## src/rtl/sample_streamer.sv

```systemverilog
// rtl/sample_streamer.sv - FIFO-backed sample producer streaming bursts to the tracker over valid/ready
module sample_streamer #(
    parameter int WIDTH = 32,
    parameter int DEPTH = 8,
    parameter int CNT_W = 16
) (
    input  logic             clk,
    input  logic             rst,
    input  logic             wr_en,
    input  logic [WIDTH-1:0] wr_data,
    output logic             full,
    output logic             empty,
    output logic             overflow,
    input  logic             start,
    input  logic             stop,
    output logic [WIDTH-1:0] c,
    output logic             c_valid,
    input  logic             c_ready,
    output logic             busy,
    output logic             done,
    output logic [CNT_W-1:0] sent_count
);

    localparam int AW = $clog2(DEPTH);

    localparam logic [1:0] S_IDLE = 2'd0;
    localparam logic [1:0] S_RUN  = 2'd1;
    localparam logic [1:0] S_DONE = 2'd2;

    logic [1:0]       state;
    logic [AW:0]      wr_ptr;
    logic [AW:0]      rd_ptr;
    logic [WIDTH-1:0] mem [DEPTH];
    logic             pop;
    logic             push;

    // Extra pointer MSB distinguishes a full buffer from an empty one.
    assign empty   = (wr_ptr == rd_ptr);
    assign full    = (wr_ptr[AW] != rd_ptr[AW]) && (wr_ptr[AW-1:0] == rd_ptr[AW-1:0]);
    assign c_valid = (state == S_RUN) && !empty;
    assign pop     = c_valid && c_ready;
    assign push    = wr_en && (!full || pop);
    assign c       = empty ? '0 : mem[rd_ptr[AW-1:0]];
    assign busy    = (state == S_RUN);
    assign done    = (state == S_DONE);

    always_ff @(posedge clk or negedge rst) begin
        if (!rst) begin
            wr_ptr   <= '0;
            rd_ptr   <= '0;
            overflow <= 1'b0;
        end else begin
            if (push) wr_ptr <= wr_ptr + 1'b1;
            if (pop) rd_ptr <= rd_ptr + 1'b1;
            if (wr_en && full && !pop) overflow <= 1'b1;
        end
    end

    always_ff @(posedge clk) begin
        if (push) mem[wr_ptr[AW-1:0]] <= wr_data;
    end

    always_ff @(posedge clk or negedge rst) begin
        if (!rst) begin
            state      <= S_IDLE;
            sent_count <= '0;
        end else begin
            case (state)
                S_IDLE: begin
                    if (start) begin
                        state      <= S_RUN;
                        sent_count <= '0;
                    end
                end
                S_RUN: begin
                    if (pop) sent_count <= sent_count + 1'b1;
                    // Abort wins over burst completion; an incoming write keeps the burst alive.
                    if (stop) state <= S_IDLE;
                    else if (empty && !push) state <= S_DONE;
                end
                S_DONE:  state <= S_IDLE;
                default: state <= S_IDLE;
            endcase
        end
    end

endmodule

```

## config.mk

```make
export PLATFORM = ihp-sg13g2
export DESIGN_NAME = sample_streamer
export DESIGN_NICKNAME = d
export VERILOG_FILES = /design/src/rtl/sample_streamer.sv
export SDC_FILE = /design/constraint.sdc
export NUM_CORES = 1
export LEC_CHECK = 0
export BUFFER_PORTS_ARGS = -buffer_cell sg13g2_buf_2
export CAP_MARGIN = 20
export CORE_UTILIZATION = 61
export CTS_BUF_LIST = sg13g2_buf_8
export DETAILED_ROUTE_END_ITERATION = 7
export GPL_TIMING_DRIVEN = 0
export PLACE_DENSITY_LB_ADDON = 0.15
export SLEW_MARGIN = 20
export SYNTH_ARGS = -nofsm -noshare
export SYNTH_HDL_FRONTEND = slang
export SYNTH_SLANG_ARGS = --single-unit
```

## constraint.sdc

```tcl
create_clock -name clk -period 1.8 [get_ports clk]
set_input_delay 0.27 -clock clk [delete_from_list [all_inputs] [get_ports clk]]
set_output_delay 0.27 -clock clk [all_outputs]
set_load 0.01 [all_outputs]
```

==> flow_metrics.py, run 1 <==
metrics = {
    "clocking": {
        "h-tree-depth": 3,
        "cts.sinks": 283,
        "clockBufferDepth": 3,
        "cts_buffers": 45,
        "clk_latency_ns": 0.28,
        "cts_root_buffer": "buf_8",
        "path_clk_slew_ns": 0.03,
        "cts_tree": "done",
    },
    "sta": {
        "setup-violations-final": 0,
        "slew_headroom_pct": 85.7,
        "finClkSkew_ns": 0.0111,
        "drv_slew": 0,
        "layout_setup_ws_ns": 0.0899,
        "post-route-min-period_ns": 1.71,
        "max_freq_mhz": 585,
        "rsz0062_at_grt": "no",
        "drv_fanout": 0,
        "hold_violations": 0,
        "min_period_over_period_pct": 95.0,
        "tightestPinTransition_ns": 0.359,
    },
    "synth": {
        "ys_seq_elements": 283,
        "synthCells": 938,
        "ys_seq_area_share_pct": 56.4,
        "yosysWarnings": 1,
        "synth.avg_cell_area_um2": 26.2,
        "synth_area_um2": 24600,
        "ys_types": 35,
    },
    "placed_design": {
        "io_buffers": 58,
        "hpwl_um": 33100,
        "place_area_um2": 27400,
        "place_ws_ns": -0.435,
        "place.gp.congestion": 0.471,
    },
    "floorplan": {
        "core_area_um2": 39300,
        "nWellTaps": 0,
        "start_util_pct": 62.5,
        "ios": 92,
        "die_width_um": 236,
        "die-area_um2": 55600,
        "fp.dieH_um": 236,
        "fp-row-count": 52,
    },
    "layout": {
        "filler_cell_count": 1564,
        "drive_gt1_share_pct": 16.7,
        "final_util_pct": 73.9,
        "final_cell_mix": "dfrbpq_1, mux2_1, tiehi, buf_8, buf_2",
        "design_area_um2": 29100,
        "final_common_cell": "dfrbpq_1",
        "area_growth_pct": 18.2,
        "antenna_cells": 0,
        "nets": 1396,
    },
    "setup_path": {
        "startpoint": "state[0]",
        "crit_fanout": 8,
        "crit_path_end_kind": "flop",
        "crit_arrival_ns": 1.87,
        "cp-start-kind": "flop",
        "required_ns": 1.96,
        "r2r-start": "state[0]",
        "critPathKind": "flop to flop",
    },
    "hold_path": {
        "hp-class": "primary input to flop",
        "min_from": "stop",
    },
    "routing": {
        "first_pass_iters": 4,
        "drt-initial-drc-count": 333,
        "metal3WireLength_um": 20300,
        "vias": 8082,
        "drc": 0,
        "top_layer": "Metal5",
        "via_per_inst": 5.94,
        "routedWlPerCell_um": 32.5,
        "ant_nets": 0,
        "wirelength_um": 44300,
        "wirelength_metal2_um": 23000,
        "wl_metal4_um": 991,
    },
    "flow_run": {
        "cap_violations": 0,
    },
    "global_route": {
        "grt_max_degree": 9,
        "grt_overflow_total": 0,
        "grt_pass1_wl_um": 66500,
        "grt_usage_pct": 10.5,
        "first_global_vias": 8840,
        "antenna_found_initial": 0,
    },
    "pwr": {
        "power_frac_seq_pct": 51.7,
        "comb_power_share_pct": 34.7,
        "clock_power_share_pct": 13.6,
        "power.density_nw_per_um2": 906,
        "p_int_mw": 20.2,
        "p_leak_nw": 873,
        "netSwitchingFraction_pct": 23.4,
        "ir_worst_vdd_uv": 20100,
        "p_total_mw": 26.3,
        "power_switching_mw": 6.18,
    },
    "status": {
        "outcome": "complete, no violations",
    },
}
-- layer usage --
metal | track usage [%] | vias to the layer above
Metal1 | - | 4246
Metal2 | 24.8 | 3703
Metal3 | 17.7 | 131
Metal4 | 0.258 | 2
Metal5 | 0 | -
-- layout make-up --
cell class                 count  area [um^2]  share of cell area, %
clock inverter                 1         10.9                 0.0374
timing repair buffer         118         1310                   4.52
clock buffer                  49         1160                   3.98
inverter                       7         52.6                  0.181
sequential                   283        13900                   47.7
buffer                       109         1650                   5.66
tie                          256         1860                   6.39
multi-input combinational    538         9170                   31.5
-- worst paths after layout --
path | slack [ns] | cells past startpoint | endpoint
worst max-delay path | 0.09 | 10 | mem[4][30]
worst min-delay path | 0.13 | 2 | state[1]
worst max register to register | 0.09 | 10 | mem[4][30]
worst min register to register | 0.28 | 1 | state[0]
max in group asynchronous | 0.82 | 4 | sent_count[2]
min in group asynchronous | 0.41 | 2 | state[1]
-- synth_stat cells (all sizes together) --
library cell / count / area [um^2]
a21oi: 45 / 408
a22oi: 2 / 21.7
inv: 7 / 52.6
xor2: 2 / 29.0
dfrbpq: 283 / 13900
buf: 109 / 1530
xnor2: 10 / 145
and4: 2 / 29.0
tiehi: 1 / 7.26
and2: 5 / 45.4
a21o: 5 / 63.5
nor3: 5 / 52.6
nor2: 13 / 98.0
nor2b: 2 / 18.1
mux4: 64 / 2440
nand4: 8 / 87.1
and3: 2 / 25.4
nand3b: 6 / 76.2
nand2b: 37 / 336
nor4: 2 / 32.7
mux2: 256 / 4640
nand2: 41 / 305
or4: 1 / 14.5
o21ai: 20 / 181
nand3: 10 / 90.7
-- sequential cells by signal, summed over array words and instances (netlist names) --
name / flops
mem: 256
overflow: 1
rd_ptr: 4
sent_count: 16
state: 2
wr_ptr: 4
-- power by group through the flow --
stage          Combinational (mW)  Sequential, mW  Clock [mW]
2_1_floorplan                6.34            13.3           0
3_3_place_gp                 8.23            13.6           0
3_5_place_dp                 8.64            13.7           0
4_1_cts                      9.00            13.6        3.59
5_1_grt                      9.85            13.8        3.81
6_report                     9.15            13.6        3.57
-- cells by family after synthesis --
| group | count (synthesis) | synth area share, % |
|---|---|---|
| AO/OA/AOI/OAI | 72 | 2.74 |
| XOR/XNOR | 12 | 0.708 |
| buffers and inverters | 116 | 6.45 |
| flip-flops | 283 | 56.4 |
| multiplexers | 320 | 28.8 |
| other | 1 | 0.0295 |
| AND/OR/NAND/NOR | 134 | 4.92 |
-- critical path, stage by stage, from the launching register on --
cell	delay, ns
dfrbpq_1	0.22
nand2b_1	0.08
buf_4	0.11
inv_8	0.04
nand2_1	0.12
nand2_2	0.12
and4_1	0.18
buf_4	0.13
buf_8	0.09
buf_1	0.26
mux2_1	0.23
-- metrics by stage --
stage / hold WS [ns] / setup TNS [ns] / cells
final: 0.125 / 0 / 1361
after detailed placement: 0.258 / -6.95 / 1308
after global placement: 0.258 / 0 / 1251
after floorplan: 0.246 / 0 / 1193
after CTS: 0.107 / 0 / 1358
after global routing: 0.105 / 0 / 1361
-- repair_timing --
item | CTS | global route
setup endpoints to repair | 33 | 131
setup buffers | 0 | 3
hold buffers | 0 | 0
gates resized for setup | 62 | 40
pin swaps | 0 | 1
(Power assumes the default switching activity.)
==> run 2, diff against run 1 <==
- CORE_ASPECT_RATIO: not set -> 1.25
- PLACE_DENSITY: not set -> 0.83
- PLACE_DENSITY_LB_ADDON: 0.15 -> not set
- RECOVER_POWER: not set -> 100
==> flow_metrics.py, run 2 (synthesized netlist as in run 1, its figures left out) <==
metrics = {
    "setup_path": {
        "path_delay_family": "buffers and inverters",
        "path_common_cell": "buf_8",
        "regToRegSetupSlack_ns": 0.08,
        "required_ns": 1.53,
        "r2r-start": "wr_ptr[2]",
        "crit_path_end_kind": "primary output",
        "crit_arrival_ns": 1.45,
        "cpPeakStageDelay_ns": 0.20,
        "critPathKind": "flop to primary output",
        "path_buf_inv": 7,
        "cp-start-kind": "flop",
        "slowest_stage": "dfrbpq_1",
        "ff2ff_path_depth": 10,
        "path_cells": "buf_8 > xnor2_1 > nand4_1 > buf_2 > inv_2 > buf_8 > buf_4 > buf_8 > a21oi_1 > buf_2",
        "crit_fanout": 8,
        "r2r_end": "mem[2][16]",
    },
    "clocking": {
        "clockBufferDepth": 3,
        "hold_buffers": 0,
        "cts.sinks": 283,
        "path_clk_slew_ns": 0.03,
        "clk_latency_ns": 0.29,
        "cts_tree": "done",
        "cts_root_buffer": "buf_8",
        "h-tree-depth": 3,
        "cts_buffers": 45,
    },
    "sta": {
        "layout_setup_ws_ns": 0.0825,
        "drv_fanout": 0,
        "drv_slew": 0,
        "finClkSkew_ns": 0.00773,
        "setup-violations-final": 0,
        "post-route-min-period_ns": 1.72,
        "hold_violations": 0,
        "max_freq_mhz": 582,
        "min_period_over_period_pct": 95.4,
        "slew_headroom_pct": 86.2,
        "tightestPinTransition_ns": 0.347,
    },
    "global_route": {
        "use_metal4_pct": 0.0154,
        "grt_max_degree": 9,
        "grt_usage_pct": 10.4,
        "busiest_layer": "Metal2",
        "grt_overflow_total": 0,
        "first_global_vias": 8805,
        "grt_pass1_wl_um": 66400,
        "grt_use_metal2_pct": 26.4,
        "grtUsagemetal3_pct": 16.1,
        "antenna_found_initial": 0,
    },
    "floorplan": {
        "core_area_um2": 39900,
        "ios": 92,
        "die-area_um2": 55700,
        "fp-row-count": 59,
        "fp.dieH_um": 260,
        "start_util_pct": 61.6,
        "die_width_um": 215,
        "nWellTaps": 0,
    },
    "hold_path": {
        "min_from": "stop",
        "hp-class": "primary input to flop",
        "holdPathEnd": "state[1]",
        "worstHoldPathCells": 2,
    },
    "pwr": {
        "power.density_nw_per_um2": 909,
        "ir_worst_vdd_uv": 14000,
        "p_leak_nw": 917,
    },
    "routing": {
        "wl_metal4_um": 864,
        "drc": 0,
        "via_per_inst": 6.11,
        "metal3WireLength_um": 19000,
        "wirelength_metal2_um": 24500,
        "routedWlPerCell_um": 32.6,
        "drt-initial-drc-count": 395,
        "first_pass_iters": 4,
        "ant_nets": 0,
        "vias": 8296,
        "wirelength_um": 44300,
    },
    "layout": {
        "final_cell_mix": "dfrbpq_1, mux2_1, tiehi, buf_8, buf_2",
        "area_growth_pct": 17.8,
        "largest_reg_flops": 256,
        "antenna_cells": 0,
        "final_util_pct": 72.6,
        "final_common_cell": "dfrbpq_1",
        "drive_gt1_share_pct": 15.5,
        "nets": 1393,
        "filler_cell_count": 1583,
    },
    "placed_design": {
        "hpwl_um": 33300,
        "place_ws_ns": -0.390,
        "io_buffers": 58,
        "place.gp.congestion": 0.482,
    },
    "status": {
        "outcome": "complete, no violations",
    },
    "flow_run": {
        "cap_violations": 0,
    },
}
==> run 2: worst max path at each step <==
stage | startpoint | end | slack [ns] | depth (start not counted)
floorplan | rd_ptr[0] | c[22] | 0.44 | 6
global placement | rd_ptr[1] | c[22] | 0.1 | 7
detailed placement | rd_ptr[0] | c[21] | -0.39 | 9
CTS | rd_ptr[1] | c[21] | 0.002 | 7
global route | rd_ptr[1] | c[16] | -0.01 | 10
finish | rd_ptr[1] | c[16] | 0.08 | 10
==> run 2: layout make-up <==
type / count / area [um^2] / area share, %
clock buffer: 49 / 1160 / 3.99
timing repair buffer: 116 / 1270 / 4.39
tie: 256 / 1860 / 6.41
inverter: 7 / 52.6 / 0.182
multi-input combinational: 538 / 9160 / 31.6
buffer: 108 / 1610 / 5.55
clock inverter: 1 / 10.9 / 0.0376
sequential: 283 / 13900 / 47.8
==> run 2: routing by layer <==
metal / vias up / share of wire (%)
Metal4: 0 / 1.9
Metal2: 3900 / 55
Metal1: 4249 / -
Metal3: 147 / 43
Metal5: - / 0
==> run 2: where the power goes <==
group | switching (mW) | internal, mW
sequential | 1.04 | 12.6
clock | 1.59 | 2.01
combinational | 3.63 | 5.49
==> run 2: repair_timing <==
| item | in CTS | in global routing |
|---|---|---|
| setup endpoints to repair | 33 | 188 |
| gates resized for setup | 57 | 47 |
| pin swaps | 0 | 3 |
| setup buffers | 0 | 1 |
==> run 2: worst register-to-register path: cells and delay by family, from the launching register on <==
family / cells / stage delay, ns
xor+xnor: 1 / 0.12
simple gates: 3 / 0.40
buf+inv: 5 / 0.65
flops: 1 / 0.19
mux: 1 / 0.23
==> run 2: through the flow <==
stage | power, mW | instance area (um^2) | std cells | setup TNS (ns) | hold slack, ns
final | 26.4 | 29000 | 1358 | 0 | 0.125
after global routing | 27.4 | 29000 | 1358 | -0.0127 | 0.0981
after CTS | 26.2 | 28800 | 1357 | 0 | 0.103
after detailed placement | 22.3 | 27400 | 1308 | -5.85 | 0.272
after global placement | 21.8 | 27000 | 1251 | 0 | 0.266
after floorplan | 19.7 | 26500 | 1193 | 0 | 0.246
==> run 3, diff against run 2 <==
- ABC_AREA: not set -> 0
- GPL_TIMING_DRIVEN: 0 -> not set
==> flow_metrics.py, run 3 (synthesized netlist as in run 1, its figures left out) <==
metrics = {
    "status": {
        "outcome": "complete, no violations",
    },
    "clocking": {
        "path_clk_slew_ns": 0.03,
        "cts_tree": "done",
        "cts_root_buffer": "buf_8",
        "clk_latency_ns": 0.28,
        "hold_buffers": 0,
        "clockBufferDepth": 3,
        "cts.sinks": 283,
        "h-tree-depth": 3,
        "cts_buffers": 45,
    },
    "global_route": {
        "grt_use_metal2_pct": 24.6,
        "grt_pass1_wl_um": 62500,
        "first_global_vias": 8496,
        "grtUsagemetal3_pct": 14.5,
        "grt_max_degree": 9,
        "grt_overflow_total": 0,
        "use_metal4_pct": 0.0462,
        "grt_usage_pct": 9.56,
        "antenna_found_initial": 0,
        "busiest_layer": "Metal2",
    },
    "placed_design": {
        "hpwl_um": 30000,
        "io_buffers": 91,
        "place_ws_ns": 0.159,
        "place.gp.congestion": 0.486,
        "place_inst": 1282,
    },
    "layout": {
        "area_growth_pct": 13.0,
        "finalNonFillerCells": 1336,
        "nets": 1371,
        "final_common_cell": "dfrbpq_1",
        "filler_cell_count": 1729,
        "drive_gt1_share_pct": 10.4,
        "largest_reg_flops": 256,
        "final_cell_mix": "dfrbpq_1, mux2_1, tiehi, buf_1, buf_2",
        "antenna_cells": 0,
    },
    "sta": {
        "max_freq_mhz": 593,
        "whs_ns": 0.115,
        "tightestPinTransition_ns": 0.345,
        "post-route-min-period_ns": 1.69,
        "setup-violations-final": 0,
        "layout_setup_ws_ns": 0.115,
        "min_period_over_period_pct": 93.6,
        "drv_fanout": 0,
        "slew_headroom_pct": 86.2,
        "finClkSkew_ns": 0.0128,
        "drv_slew": 0,
        "hold_violations": 0,
    },
    "setup_path": {
        "path_cells": "nand2b_1 > inv_8 > nand2_1 > nand2_2 > nand4_1 > buf_1 > buf_2 > mux2_1",
        "ff2ff_path_depth": 8,
        "critPathKind": "flop to flop",
        "r2r_end": "mem[6][0]",
        "startpoint": "state[0]",
        "crit_path_end_kind": "flop",
        "r2r-start": "state[0]",
        "slowest_stage": "nand4_1",
        "regToRegSetupSlack_ns": 0.11,
        "cp-start-kind": "flop",
        "required_ns": 1.96,
        "cpPeakStageDelay_ns": 0.33,
        "crit_arrival_ns": 1.84,
        "crit_fanout": 8,
    },
    "routing": {
        "routedWlPerCell_um": 30.4,
        "drc": 0,
        "vias": 7911,
        "ant_nets": 0,
        "first_pass_iters": 4,
        "drt-initial-drc-count": 326,
        "via_per_inst": 5.92,
        "wirelength_um": 40600,
    },
    "floorplan": {
        "start_util_pct": 61.6,
        "ios": 92,
        "nWellTaps": 0,
        "core_area_um2": 39900,
        "die-area_um2": 55700,
        "fp-row-count": 59,
        "fp.dieH_um": 260,
        "die_width_um": 215,
    },
    "pwr": {
        "power_switching_mw": 5.85,
        "comb_power_share_pct": 31.0,
        "clock_power_share_pct": 14.3,
        "ir_worst_vdd_uv": 7990,
        "power_frac_seq_pct": 54.7,
        "p_total_mw": 25.1,
        "p_leak_nw": 943,
        "power.density_nw_per_um2": 902,
        "p_int_mw": 19.2,
        "netSwitchingFraction_pct": 23.3,
    },
    "hold_path": {
        "hp-class": "primary input to flop",
        "holdPathEnd": "state[1]",
        "min_from": "stop",
        "worstHoldPathCells": 2,
    },
    "flow_run": {
        "cap_violations": 0,
    },
}
[run 3: changes by cell type in the layout (fill, tap and decap cells not counted), sizes merged]
cell | previous run | this run
buf | 273 | 251
[run 3: worst max path at each step]
stage / end / cells after the start
finish: mem[6][0] / 8
global route: c[3] / 9
CTS: c[3] / 7
detailed placement: c[19] / 6
global placement: c[19] / 6
floorplan: c[22] / 6
[run 3: timing repair]
item	in CTS	in global routing
setup endpoints to repair	21	33
gates resized for setup	11	15
setup buffers	0	4
pin swaps	0	2
[run 3: area by class of cell]
class	count	area [um^2]	share of cell area (%)
clock inverters	1	10.9	0.0392
multi-input cells	538	9140	32.9
clock buffers	49	1160	4.16
repair buffers	202	1710	6.17
inverters	7	52.6	0.189
tie cells	256	1860	6.68
flip-flops and latches	283	13900	49.9
[run 3: power groups by stage]
stage	Clock [mW]	Combinational (mW)	Sequential (mW)
floorplan	0	6.34	13.3
global placement	0	7.75	13.7
detailed placement	0	7.91	13.8
CTS	3.60	7.99	13.7
global route	3.82	8.42	13.9
finish	3.57	7.77	13.7
[run 3: worst max-delay path: cells and delay by family, from the launching register on]
family / cells / cell delay, ns
AND/OR/NAND/NOR: 4 / 0.76
buffers and inverters: 3 / 0.41
flip-flops: 1 / 0.22
multiplexers: 1 / 0.16
[run 3: routing by layer]
metal / vias to the layer above / wire (um)
Metal1: 4189 / -
Metal5: - / 0
Metal3: 144 / 17300
Metal4: 0 / 968
Metal2: 3578 / 22400
[run 3: metrics by stage]
step	util [%]	cell area, um^2	TNS [ns]
floorplan	-	26500	0
global placement	66.8	26700	0
detailed placement	66.8	26700	0
CTS	69.8	27900	0
global route	69.6	27800	-0.0239
finish	69.6	27800	0
